File: src/rtl/cpu_pkg.sv
// Shared CPU constants and types for the integer register file.
package cpu_pkg;

    localparam int DATA_W   = 64;
    localparam int NUM_REGS = 32;
    localparam int ZERO_REG = 31;
    localparam int IDX_W    = 5;
    localparam int MUX_N    = 1 << IDX_W;

    typedef logic [IDX_W-1:0] reg_idx_t;

endpackage

File: src/rtl/mux32_1.sv
// One-bit 32:1 selector used as the per-bit read column of the register file.
module mux32_1
    import cpu_pkg::*;
(
    input  logic [MUX_N-1:0] d,
    input  reg_idx_t         sel,
    output logic             y
);

    assign y = d[sel];

endmodule

File: src/rtl/reg_file_bypass.sv
// Two-read/one-write register file with a hardwired zero register,
// same-cycle write-to-read bypass and a saturating write counter.
module reg_file_bypass
    import cpu_pkg::*;
#(
    parameter int DATA_W   = cpu_pkg::DATA_W,
    parameter int NUM_REGS = cpu_pkg::NUM_REGS,
    parameter int ZERO_REG = cpu_pkg::ZERO_REG
) (
    input  logic              clk,
    input  logic              rst_n,
    input  logic              wr_en,
    input  reg_idx_t          wr_addr,
    input  logic [DATA_W-1:0] wr_data,
    input  reg_idx_t          rd_addr_a,
    input  reg_idx_t          rd_addr_b,
    output logic [DATA_W-1:0] rd_data_a,
    output logic [DATA_W-1:0] rd_data_b,
    output logic [7:0]        wr_count
);

    logic [MUX_N-1:0]  wr_sel;
    logic              commit;
    logic [DATA_W-1:0] q_arr [MUX_N];
    logic [MUX_N-1:0]  col   [DATA_W];
    logic [DATA_W-1:0] mux_a;
    logic [DATA_W-1:0] mux_b;
    logic              byp_a;
    logic              byp_b;

    // One-hot write enable; the zero register and indices past NUM_REGS never fire.
    // NOTE: every always_comb output gets a default first so no path leaves it unassigned (no latch).
    always_comb begin
        wr_sel = '0;
        if (wr_en)
            wr_sel[wr_addr] = 1'b1;
        for (int i = 0; i < MUX_N; i++)
            if (i == ZERO_REG || i >= NUM_REGS)
                wr_sel[i] = 1'b0;
    end

    assign commit = |wr_sel;

    for (genvar i = 0; i < MUX_N; i++) begin : g_reg
        if (i == ZERO_REG || i >= NUM_REGS) begin : g_zero
            assign q_arr[i] = '0;
        end else begin : g_store
            logic [DATA_W-1:0] q;
            // NOTE: storage is flops, not a RAM macro, so it can and must clear on reset;
            // sequential state is updated with non-blocking assignments only.
            always_ff @(posedge clk or negedge rst_n) begin
                if (!rst_n)
                    q <= '0;
                else if (wr_sel[i])
                    q <= wr_data;
            end
            assign q_arr[i] = q;
        end
    end

    // Transpose storage into per-bit columns feeding the 32:1 selectors.
    always_comb begin
        for (int b = 0; b < DATA_W; b++) begin
            col[b] = '0;
            for (int i = 0; i < MUX_N; i++)
                col[b][i] = q_arr[i][b];
        end
    end

    for (genvar b = 0; b < DATA_W; b++) begin : g_bit
        mux32_1 u_mux_a (.d(col[b]), .sel(rd_addr_a), .y(mux_a[b]));
        mux32_1 u_mux_b (.d(col[b]), .sel(rd_addr_b), .y(mux_b[b]));
    end

    // wr_sel already excludes the zero register, so it doubles as the bypass match.
    assign byp_a = wr_sel[rd_addr_a];
    assign byp_b = wr_sel[rd_addr_b];

    assign rd_data_a = !rst_n ? '0 : (byp_a ? wr_data : mux_a);
    assign rd_data_b = !rst_n ? '0 : (byp_b ? wr_data : mux_b);

    always_ff @(posedge clk or negedge rst_n) begin
        if (!rst_n)
            wr_count <= '0;
        else if (commit && wr_count != 8'hFF)
            wr_count <= wr_count + 8'd1;
    end

endmodule

File: config.mk
export PLATFORM = ihp-sg13g2
export DESIGN_NAME = reg_file_bypass
export DESIGN_NICKNAME = d
export VERILOG_FILES = /design/src/rtl/cpu_pkg.sv /design/src/rtl/mux32_1.sv /design/src/rtl/reg_file_bypass.sv
export SDC_FILE = /design/constraint.sdc
export NUM_CORES = 2
export LEC_CHECK = 0
export BUFFER_PORTS_ARGS = -buffer_cell sg13g2_buf_2
export CELL_PAD_IN_SITES_DETAIL_PLACEMENT = 1
export CELL_PAD_IN_SITES_GLOBAL_PLACEMENT = 1
export CORE_UTILIZATION = 45
export DETAILED_ROUTE_END_ITERATION = 16
export PLACE_DENSITY_LB_ADDON = 0.1
export SLEW_MARGIN = 40
export SYNTH_ARGS = -nofsm -noshare
export SYNTH_HDL_FRONTEND = slang
export SYNTH_SLANG_ARGS = --single-unit
File: constraint.sdc
create_clock -name clk -period 2.2 [get_ports clk]
set_clock_uncertainty 0.1 [all_clocks]
set_input_delay 0.11 -clock clk [delete_from_list [all_inputs] [get_ports clk]]
set_output_delay 0.11 -clock clk [all_outputs]
set_load 0.005 [all_outputs]
File: ihp-sg13g2_excerpts/config.mk
# From ihp-sg13g2/config.mk (excerpt)
# The design's config.mk overrides what is set with ?=.
export DONT_USE_CELLS += \
sg13g2_lgcp_1 \
sg13g2_sighold \
sg13g2_slgcp_1 \
sg13g2_dfrbp_2
export IO_PLACER_V ?= Metal2
export IO_PLACER_H ?= Metal3
export MIN_ROUTING_LAYER    ?= Metal2
export MAX_ROUTING_LAYER    ?= Metal5
File: ihp-sg13g2_excerpts/tech.lef
# From ihp-sg13g2/lef/sg13g2_tech.lef (excerpt)
LAYER Metal2
  TYPE ROUTING ;
  DIRECTION VERTICAL ;
  PITCH 0.48 ;
  WIDTH 0.20 ;
END Metal2
LAYER Metal3
  TYPE ROUTING ;
  DIRECTION HORIZONTAL ;
  PITCH 0.42 ;
  WIDTH 0.20 ;
END Metal3
LAYER Metal4
  TYPE ROUTING ;
  DIRECTION VERTICAL ;
  PITCH 0.48 ;
  WIDTH 0.20 ;
END Metal4
LAYER Metal5
  TYPE ROUTING ;
  DIRECTION HORIZONTAL ;
  PITCH 0.42 ;
  WIDTH 0.20 ;
END Metal5
# From ihp-sg13g2/lef/sg13g2_stdcell.lef (excerpt)
SITE CoreSite
  CLASS CORE ;
  SIZE 0.48 BY 3.78 ;
END CoreSite
File: ihp-sg13g2_excerpts/setRC.tcl
# From ihp-sg13g2/setRC.tcl (excerpt)
# Resistance in kohm and capacitance in pF, per um of wire. Final timing uses extracted values instead.
set_layer_rc -layer Metal2 -resistance 2.53519E-03 -capacitance 1.69121E-04
set_layer_rc -layer Metal3 -resistance 1.54329E-03 -capacitance 1.82832E-04
set_layer_rc -layer Metal4 -resistance 6.31424E-04 -capacitance 1.66454E-04
set_layer_rc -layer Metal5 -resistance 6.84051E-04 -capacitance 8.57431E-05
set_wire_rc -signal -resistance 2.07259E-03 -capacitance 1.73072E-04
set_wire_rc -clock -resistance 2.48603E-03 -capacitance 1.44812E-04
File: ihp-sg13g2_excerpts/cells.lib
/* Excerpt of the cell library that the flow read, with its values unchanged. Cells: for some kinds
   of gate, the type with the most total area after synthesis. Some cells of the worst setup path
   after layout are included. Delay tables are given for some arcs of that path. Where several
   tables fit an arc's edges, the slowest sets its delay; tables that set no delay on this path are
   left out. Everything else is left out. */
/* ihp-sg13g2/lib/sg13g2_stdcell_typ_1p20V_25C.lib */
library (sg13g2_stdcell_typ_1p20V_25C) {
  delay_model : table_lookup;
  capacitive_load_unit (1,pf);
  leakage_power_unit : "1pW";
  time_unit : "1ns";
  voltage_unit : "1V";
  input_threshold_pct_fall : 50;
  input_threshold_pct_rise : 50;
  nom_temperature : 25;
  nom_voltage : 1.2;
  output_threshold_pct_fall : 50;
  output_threshold_pct_rise : 50;
  slew_lower_threshold_pct_fall : 20;
  slew_lower_threshold_pct_rise : 20;
  slew_upper_threshold_pct_fall : 80;
  slew_upper_threshold_pct_rise : 80;
  operating_conditions (sg13g2_stdcell_typ_1p20V_25C) {
    process : 1;
    temperature : 25;
    voltage : 1.2;
  }
  lu_table_template (TIMING_DELAY_7x7ds1) {
    variable_1 : input_net_transition;
    variable_2 : total_output_net_capacitance;
  }
  cell (sg13g2_a22oi_1) {
    area : 10.8486;
    pin (Y) {
      direction : "output";
      function : "!((A1*A2)+(B1*B2))";
      timing () {
        related_pin : "B1";
        timing_sense : negative_unate;
        timing_type : combinational;
        when : "(A1 * !A2)";
        cell_rise (TIMING_DELAY_7x7ds1) {
          index_1 ("0.0186, 0.0966, 0.174, 0.3294, 0.6408, 1.263, 2.5074");
          index_2 ("0.001, 0.0234, 0.039, 0.0648, 0.108, 0.18, 0.3");
          values ( \
            "0.0570122, 0.189285, 0.279486, 0.428416, 0.677611, 1.09264, 1.78424", \
            "0.0875936, 0.225227, 0.315707, 0.46484, 0.714441, 1.12967, 1.82213", \
            "0.108453, 0.259634, 0.350844, 0.499918, 0.749359, 1.16515, 1.85599", \
            "0.1374, 0.321113, 0.41991, 0.572738, 0.822456, 1.23777, 1.92887", \
            "0.176961, 0.416226, 0.535882, 0.70812, 0.969771, 1.38781, 2.07851", \
            "0.227735, 0.547114, 0.701041, 0.916426, 1.22169, 1.67299, 2.37297", \
            "0.292571, 0.718108, 0.926576, 1.20906, 1.60081, 2.14383, 2.92616" \
          );
        }
      }
    }
    pin (A1) {
      direction : "input";
      capacitance : 0.00310361;
    }
    pin (A2) {
      direction : "input";
      capacitance : 0.00309569;
    }
    pin (B1) {
      direction : "input";
      capacitance : 0.00303787;
    }
    pin (B2) {
      direction : "input";
      capacitance : 0.00301539;
    }
  }
  cell (sg13g2_dfrbpq_1) {
    area : 48.9888;
    cell_leakage_power : 510.516;
    pin (Q) {
      direction : "output";
      function : "IQ";
    }
    pin (CLK) {
      direction : "input";
      capacitance : 0.00276968;
    }
    pin (D) {
      direction : "input";
      capacitance : 0.00141962;
    }
    pin (RESET_B) {
      direction : "input";
      capacitance : 0.00508666;
    }
    ff (IQ,IQN) {
      clear : "RESET_B'";
      clocked_on : "CLK";
      next_state : "D";
    }
  }
  cell (sg13g2_mux2_1) {
    area : 18.144;
    cell_leakage_power : 246.339;
    pin (X) {
      direction : "output";
      function : "(!S*A0)+(S*A1)";
      timing () {
        related_pin : "A1";
        timing_sense : positive_unate;
        timing_type : combinational;
        cell_fall (TIMING_DELAY_7x7ds1) {
          index_1 ("0.0186, 0.0966, 0.174, 0.3294, 0.6408, 1.263, 2.5074");
          index_2 ("0.001, 0.0234, 0.039, 0.0648, 0.108, 0.18, 0.3");
          values ( \
            "0.0969935, 0.171768, 0.209285, 0.267736, 0.364094, 0.52397, 0.790293", \
            "0.128675, 0.204437, 0.242149, 0.300674, 0.397011, 0.557194, 0.823168", \
            "0.152699, 0.230586, 0.268573, 0.327502, 0.423945, 0.58401, 0.850178", \
            "0.188545, 0.271794, 0.310339, 0.370033, 0.467021, 0.627078, 0.893433", \
            "0.239042, 0.332715, 0.372456, 0.432614, 0.529993, 0.690466, 0.957403", \
            "0.306832, 0.41617, 0.459313, 0.521213, 0.618894, 0.779639, 1.04617", \
            "0.400154, 0.532625, 0.581955, 0.649399, 0.748703, 0.910653, 1.17651" \
          );
        }
      }
    }
    pin (A0) {
      direction : "input";
      capacitance : 0.00278055;
    }
    pin (A1) {
      direction : "input";
      capacitance : 0.00288461;
    }
    pin (S) {
      direction : "input";
      capacitance : 0.00505031;
    }
  }
  cell (sg13g2_nor2_1) {
    area : 7.2576;
    cell_leakage_power : 82.9235;
    pin (Y) {
      direction : "output";
      function : "!(A+B)";
    }
    pin (A) {
      direction : "input";
      capacitance : 0.00304068;
    }
    pin (B) {
      direction : "input";
      capacitance : 0.00291906;
    }
  }
}
# Word-level counts from Yosys, hierarchy flattened
# Cells that the tools add are included.
# op_classes
add_sub_neg,1
magnitude_cmp,4
n_eq_ne,1
muxes,267
n_reduce_logical,3
# op_table
op,n
1-bit binary-select mux with 5-bit select,130
64-bit 2-to-1 mux,4
1-bit 2-to-1 mux,131
31-bit 2-to-1 mux,1
31-bit OR reduction,1
5-bit by 6-bit less-than comparator with 1-bit output (second input constant),3
8-bit by 1-bit adder with 8-bit output (second input constant),1
8-bit != test (second input constant),1
1-bit demux with 5-bit select,1
5-bit by 1-bit >= comparator with 1-bit output (second input constant),1
1-bit logical AND,2
# word_totals
reg_bits,1992
inputBits,82
output_inout_bits,136
wordCells,308

# Depth between registers and ports, before layout
# logic_depth
word_depth,9
ltp_mapped,12
ltp_nobuf,6

# Cells and area by module
# Synthesis repeated with hierarchy kept, for this count alone.
# hier_totals
hier_cells,11245
area_unflattened_um2,232333.3
# modules_own_cells
mod,instances,cells_each,area_per_inst_um2,seq_area_each_um2
reg_file_bypass,1,5229,148261.2,97585.7
mux32_1,128,47,656.8,0.0

# Worst setup path after synthesis
# No wires, ideal clock.
# synth_path
path_type,in2out
startpoint,in rd_addr_a[2]
endpoint,out rd_data_a[53]
arrival_ns,1.252
required_time_ns,1.990
setup_slack_ns,0.738
path_stages,9
n_path_buf,4
cell_sequence,buf_2 > buf_4 > buf_8 > buf_2 > mux4_1 > mux4_1 > and2_1 > a221oi_1 > a21oi_1
# synth_via
elab_chain_cells,4
word_cells_on_any_way,6
cone_classes,mux: 6
# synth_rtl
element,line_no,rtl
start: declaration,reg_file_bypass.sv:15,"input reg_idx_t rd_addr_a,"
"1-bit binary-select mux with 5-bit select, on equally long branches","mux32_1.sv:10, reg_file_bypass.sv:76",
"1-bit 2-to-1 mux, on equally long branches","mux32_1.sv:10, reg_file_bypass.sv:76",
64-bit 2-to-1 mux (*) (2 in a row),reg_file_bypass.sv:79,assign rd_data_a = !rst_n ? '0 : (byp_a ? wr_data : mux_a);
end: declaration,reg_file_bypass.sv:17,"output logic [DATA_W-1:0] rd_data_a,"
# Every way passes the cells marked *; elsewhere a longest branch is shown, timed or not. The select of a mux whose other input is x is not followed.

# Worst setup path after layout
# layout_path
startpoint,in rd_addr_b[1]
endpoint,out rd_data_b[21]
# layout_via
elab_chain_cells,4
word_cells_on_any_way,6
cone_classes,mux: 6
# layout_rtl
element,line_no,rtl
start: declaration,reg_file_bypass.sv:16,"input reg_idx_t rd_addr_b,"
"1-bit binary-select mux with 5-bit select, on equally long branches","mux32_1.sv:10, reg_file_bypass.sv:77",
"1-bit 2-to-1 mux, on equally long branches","mux32_1.sv:10, reg_file_bypass.sv:77",
64-bit 2-to-1 mux (*) (2 in a row),reg_file_bypass.sv:80,assign rd_data_b = !rst_n ? '0 : (byp_b ? wr_data : mux_b);
end: declaration,reg_file_bypass.sv:18,"output logic [DATA_W-1:0] rd_data_b,"
# Marks and branches as above.

# Use of the excerpt's cells after synthesis
# synth_cell_usage
cell_type,n,area_um2
dfrbpq_1,1992,97585.7
mux2_1,2743,49769.0
nor2_1,531,3853.8
a22oi_1,127,1377.8
types not in the excerpt (30),2730,48065.3
total,8123,200651.5

# Cell delays on the worst setup path of the routed design
# Loads are pin plus wire capacitance. Wire resistance can move a delay away from a plain table lookup.
# layout_launch
path_type,in2out
input_arrival_ns,0.1100
# layout_arcs
cell_type,pins,edge_in_out,wire_delay_in_ns,input_slew_ns,load_pF,cell_delay_ns,t_out_ns
buf_2,A -> X,rise -> rise,0.0009,0.0017,0.0488,0.1198,0.2307
buf_8,A -> X,rise -> rise,0.0015,0.1059,0.0876,0.1294,0.3616
buf_1,A -> X,rise -> rise,0.0042,0.0582,0.0457,0.1940,0.5598
buf_2,A -> X,rise -> rise,0.0017,0.1911,0.0650,0.2188,0.7803
buf_1,A -> X,rise -> rise,0.0029,0.1392,0.0390,0.2043,0.9874
mux2_1,S -> X,rise -> fall,0.0004,0.1644,0.0046,0.2012,1.1891
a22oi_1,B1 -> Y,fall -> rise,0.0000,0.0396,0.0131,0.1376,1.3268
a21oi_1,A2 -> Y,rise -> fall,0.0002,0.1557,0.0055,0.1097,1.4368
nor2_1,A -> Y,fall -> rise,0.0001,0.0805,0.0054,0.0878,1.5247
a21oi_1,A2 -> Y,rise -> fall,0.0000,0.0665,0.0142,0.1201,1.6448
mux2_1,A1 -> X,fall -> fall,0.0003,0.1114,0.0041,0.1438,1.7889
buf_2,A -> X,fall -> fall,0.0000,0.0398,0.0071,0.0791,1.8680
# layout_path_end
arrival_ns,1.8681
required_time_ns,1.9900
setup_slack_ns,0.1219

==> metrics.txt <==
status finished, violations left; failing checks fanout limit; final setup TNS 0 ps; antenna violations before repair 4; layout cell share with drive strength beyond 1 14.2%; nets 9817; die area 494000 um^2; Worst-Margin Slew 552 ps; Port Buffer Count 217; worst skew pair latency 470 ps; Layout area overhead 13.9%; simple-gate share of the synthesized area 3.67%; Avg Vias per Cell 7.93; critical path arrival 1870 ps; vias in the first global route 83.0k; Site Rows 176; largest net degree at the start of global routing 17; Initial DRC Count 4759; max-fanout violation count 1; final WL 569000 um; wire per inst 58.4 um; Pins Over Slew Limit 0; Detail Route Antenna Nets 0; Power per Cell Area 486 nW/um^2; Area after DPL 211000 um^2; Clock Tree Root buf_16; total nets after synthesis 8205; crit path max fanout 8; Starting Density 45.2%; H-tree depth 6; n_taps 0; syn_area_per_cell 24.7 um^2; library cells used by synthesis 34; Placer Congestion 0.483; Placeable Area 444000 um^2; dpl ws -59.7 ps; Yosys reg bits 1992; area fraction in compound gates after synthesis 4.03%; Antenna diodes 0; Max Freq 481 MHz; Worst Hold Class primary input to register; CTS max path bufs 4; CP required 1990 ps; Num CTS Buffers 330; largest family of logic cells by synthesized area multiplexers; crit end category output port; portion of netlist area occupied by mux cells 38.2%; Startpoint Class primary input; Final Hold Viols 0; final setup vio count 0; Synth Cell Area 201000 um^2; TritonCTS clock tree done; # DRC 0; post-synthesis xor/xnor area fraction 0.101%; fillcell total 25.3k; most frequent cells in the layout mux2_1, dfrbpq_1, buf_1; Syn Inst Count 8123; number of iterations in the first detailed-routing pass 5; chip height 703 um; design area 228000 um^2; static leakage 14600 nW; CTS Sinks 1992; Final Cycle Share 94.5%; peak supply drop 7.76 mV; die width 703 um; Most used DFF post-synth dfrbpq_1; total grt overflow 0; via count 77.2k; max-cap violations 0; first-pass GRT wire length 790000 um; most common cell after layout, fill and taps aside mux2_1; DPL Wire Length 432000 um; Overall Global Routing Usage 14.4%; yosys warns 1; Reg clk slew, reported paths 20 ps; Pwr Total 111 mW; IO Pins 218; Worst Setup Path Type primary input to output port; final worst setup slack 122 ps; Final Critical Period 2080 ps; Slew headroom 78.0%; WHS 191 ps; register area share after synthesis 48.6%
## flip-flops by register name, indices dropped and copies added, names as in the netlist
| signal | cells |
|---|---|
| g.g_store.q | 1984 |
| wr_count | 8 |
## final timing paths
path / startpoint / end / slack, ps / depth (start not counted)
max in group asynchronous: rst_n / g_reg[30].g_store.q[54] / 540 / 8
worst max register to register: wr_count[0] / wr_count[5] / 1000 / 6
worst max-delay path: rd_addr_b[1] / rd_data_b[21] / 120 / 12
worst min-delay path: wr_addr[2] / g_reg[6].g_store.q[45] / 190 / 5
worst min register to register: wr_count[5] / wr_count[5] / 200 / 1
min in group asynchronous: rst_n / g_reg[10].g_store.q[40] / 390 / 3
## logic make-up (layout without fill, tap and decap cells)
group | count (synthesis) | count (layout)
buf+inv | 995 | 2612
compound gates | 787 | 787
simple gates | 884 | 884
flops | 1992 | 1992
xor+xnor | 14 | 14
mux | 3451 | 3451
## cells in the mapped netlist (all sizes together), types with 10 or more instances
cell type	instances	area (um^2)
mux4	708	27000
nor2	536	3910
inv	11	59.9
a22oi	127	1380
a221oi	133	1930
nor4	134	1500
nor3	10	90.7
o21ai	264	2400
nor2b	14	127
a21oi	262	2380
nand2b	17	171
mux2	2743	49800
and2	130	1180
buf	984	10600
nand2	22	167
dfrbpq	1992	97600
## power breakdown
part           internal (mW)  switching, mW  total (mW)
Sequential              58.3           3.89        62.2
Combinational           8.96           5.77        14.7
Clock                   22.3           11.9        34.2
Total                   89.5           21.5         111
## layer usage
metal	up-vias	wire length, um	GRT usage (%)
Metal1	36100	-	-
Metal5	-	143	0
Metal4	12	14000	0.383
Metal3	1477	269000	24.6
Metal2	39600	285000	33.1
## timing repair
action / in CTS / in global routing
endpoints found under the hold margin: 1543 / 0
hold buffers: 89 / 0
pin swaps: 0 / 2
gates resized for setup: 7 / 49
setup buffers: 0 / 1
setup endpoints to repair: 10 / 65
## area by class of cell
type	count	area, um^2	share of cell area, %
clock buffers	337	15300	6.69
inverters	11	61.7	0.0270
multi-input cells	5136	92600	40.5
flip-flops and latches	1992	97600	42.7
repair buffers	2264	22900	10.0
## critical path, stage by stage
cell	delay, ps
buf_2	120
buf_8	130
buf_1	190
buf_2	220
buf_1	200
mux2_1	200
a22oi_1	140
a21oi_1	110
nor2_1	90
a21oi_1	120
mux2_1	140
buf_2	80
## per-stage QoR
step           instances  utilization (%)
3_3_place_gp        9313             47.6
5_1_grt             9740             51.5
2_1_floorplan       8123                -
4_1_cts             9739             51.4
6_report            9740             51.5
3_5_place_dp        9313             47.6
No activity file was read; power rests on OpenSTA's default activity.
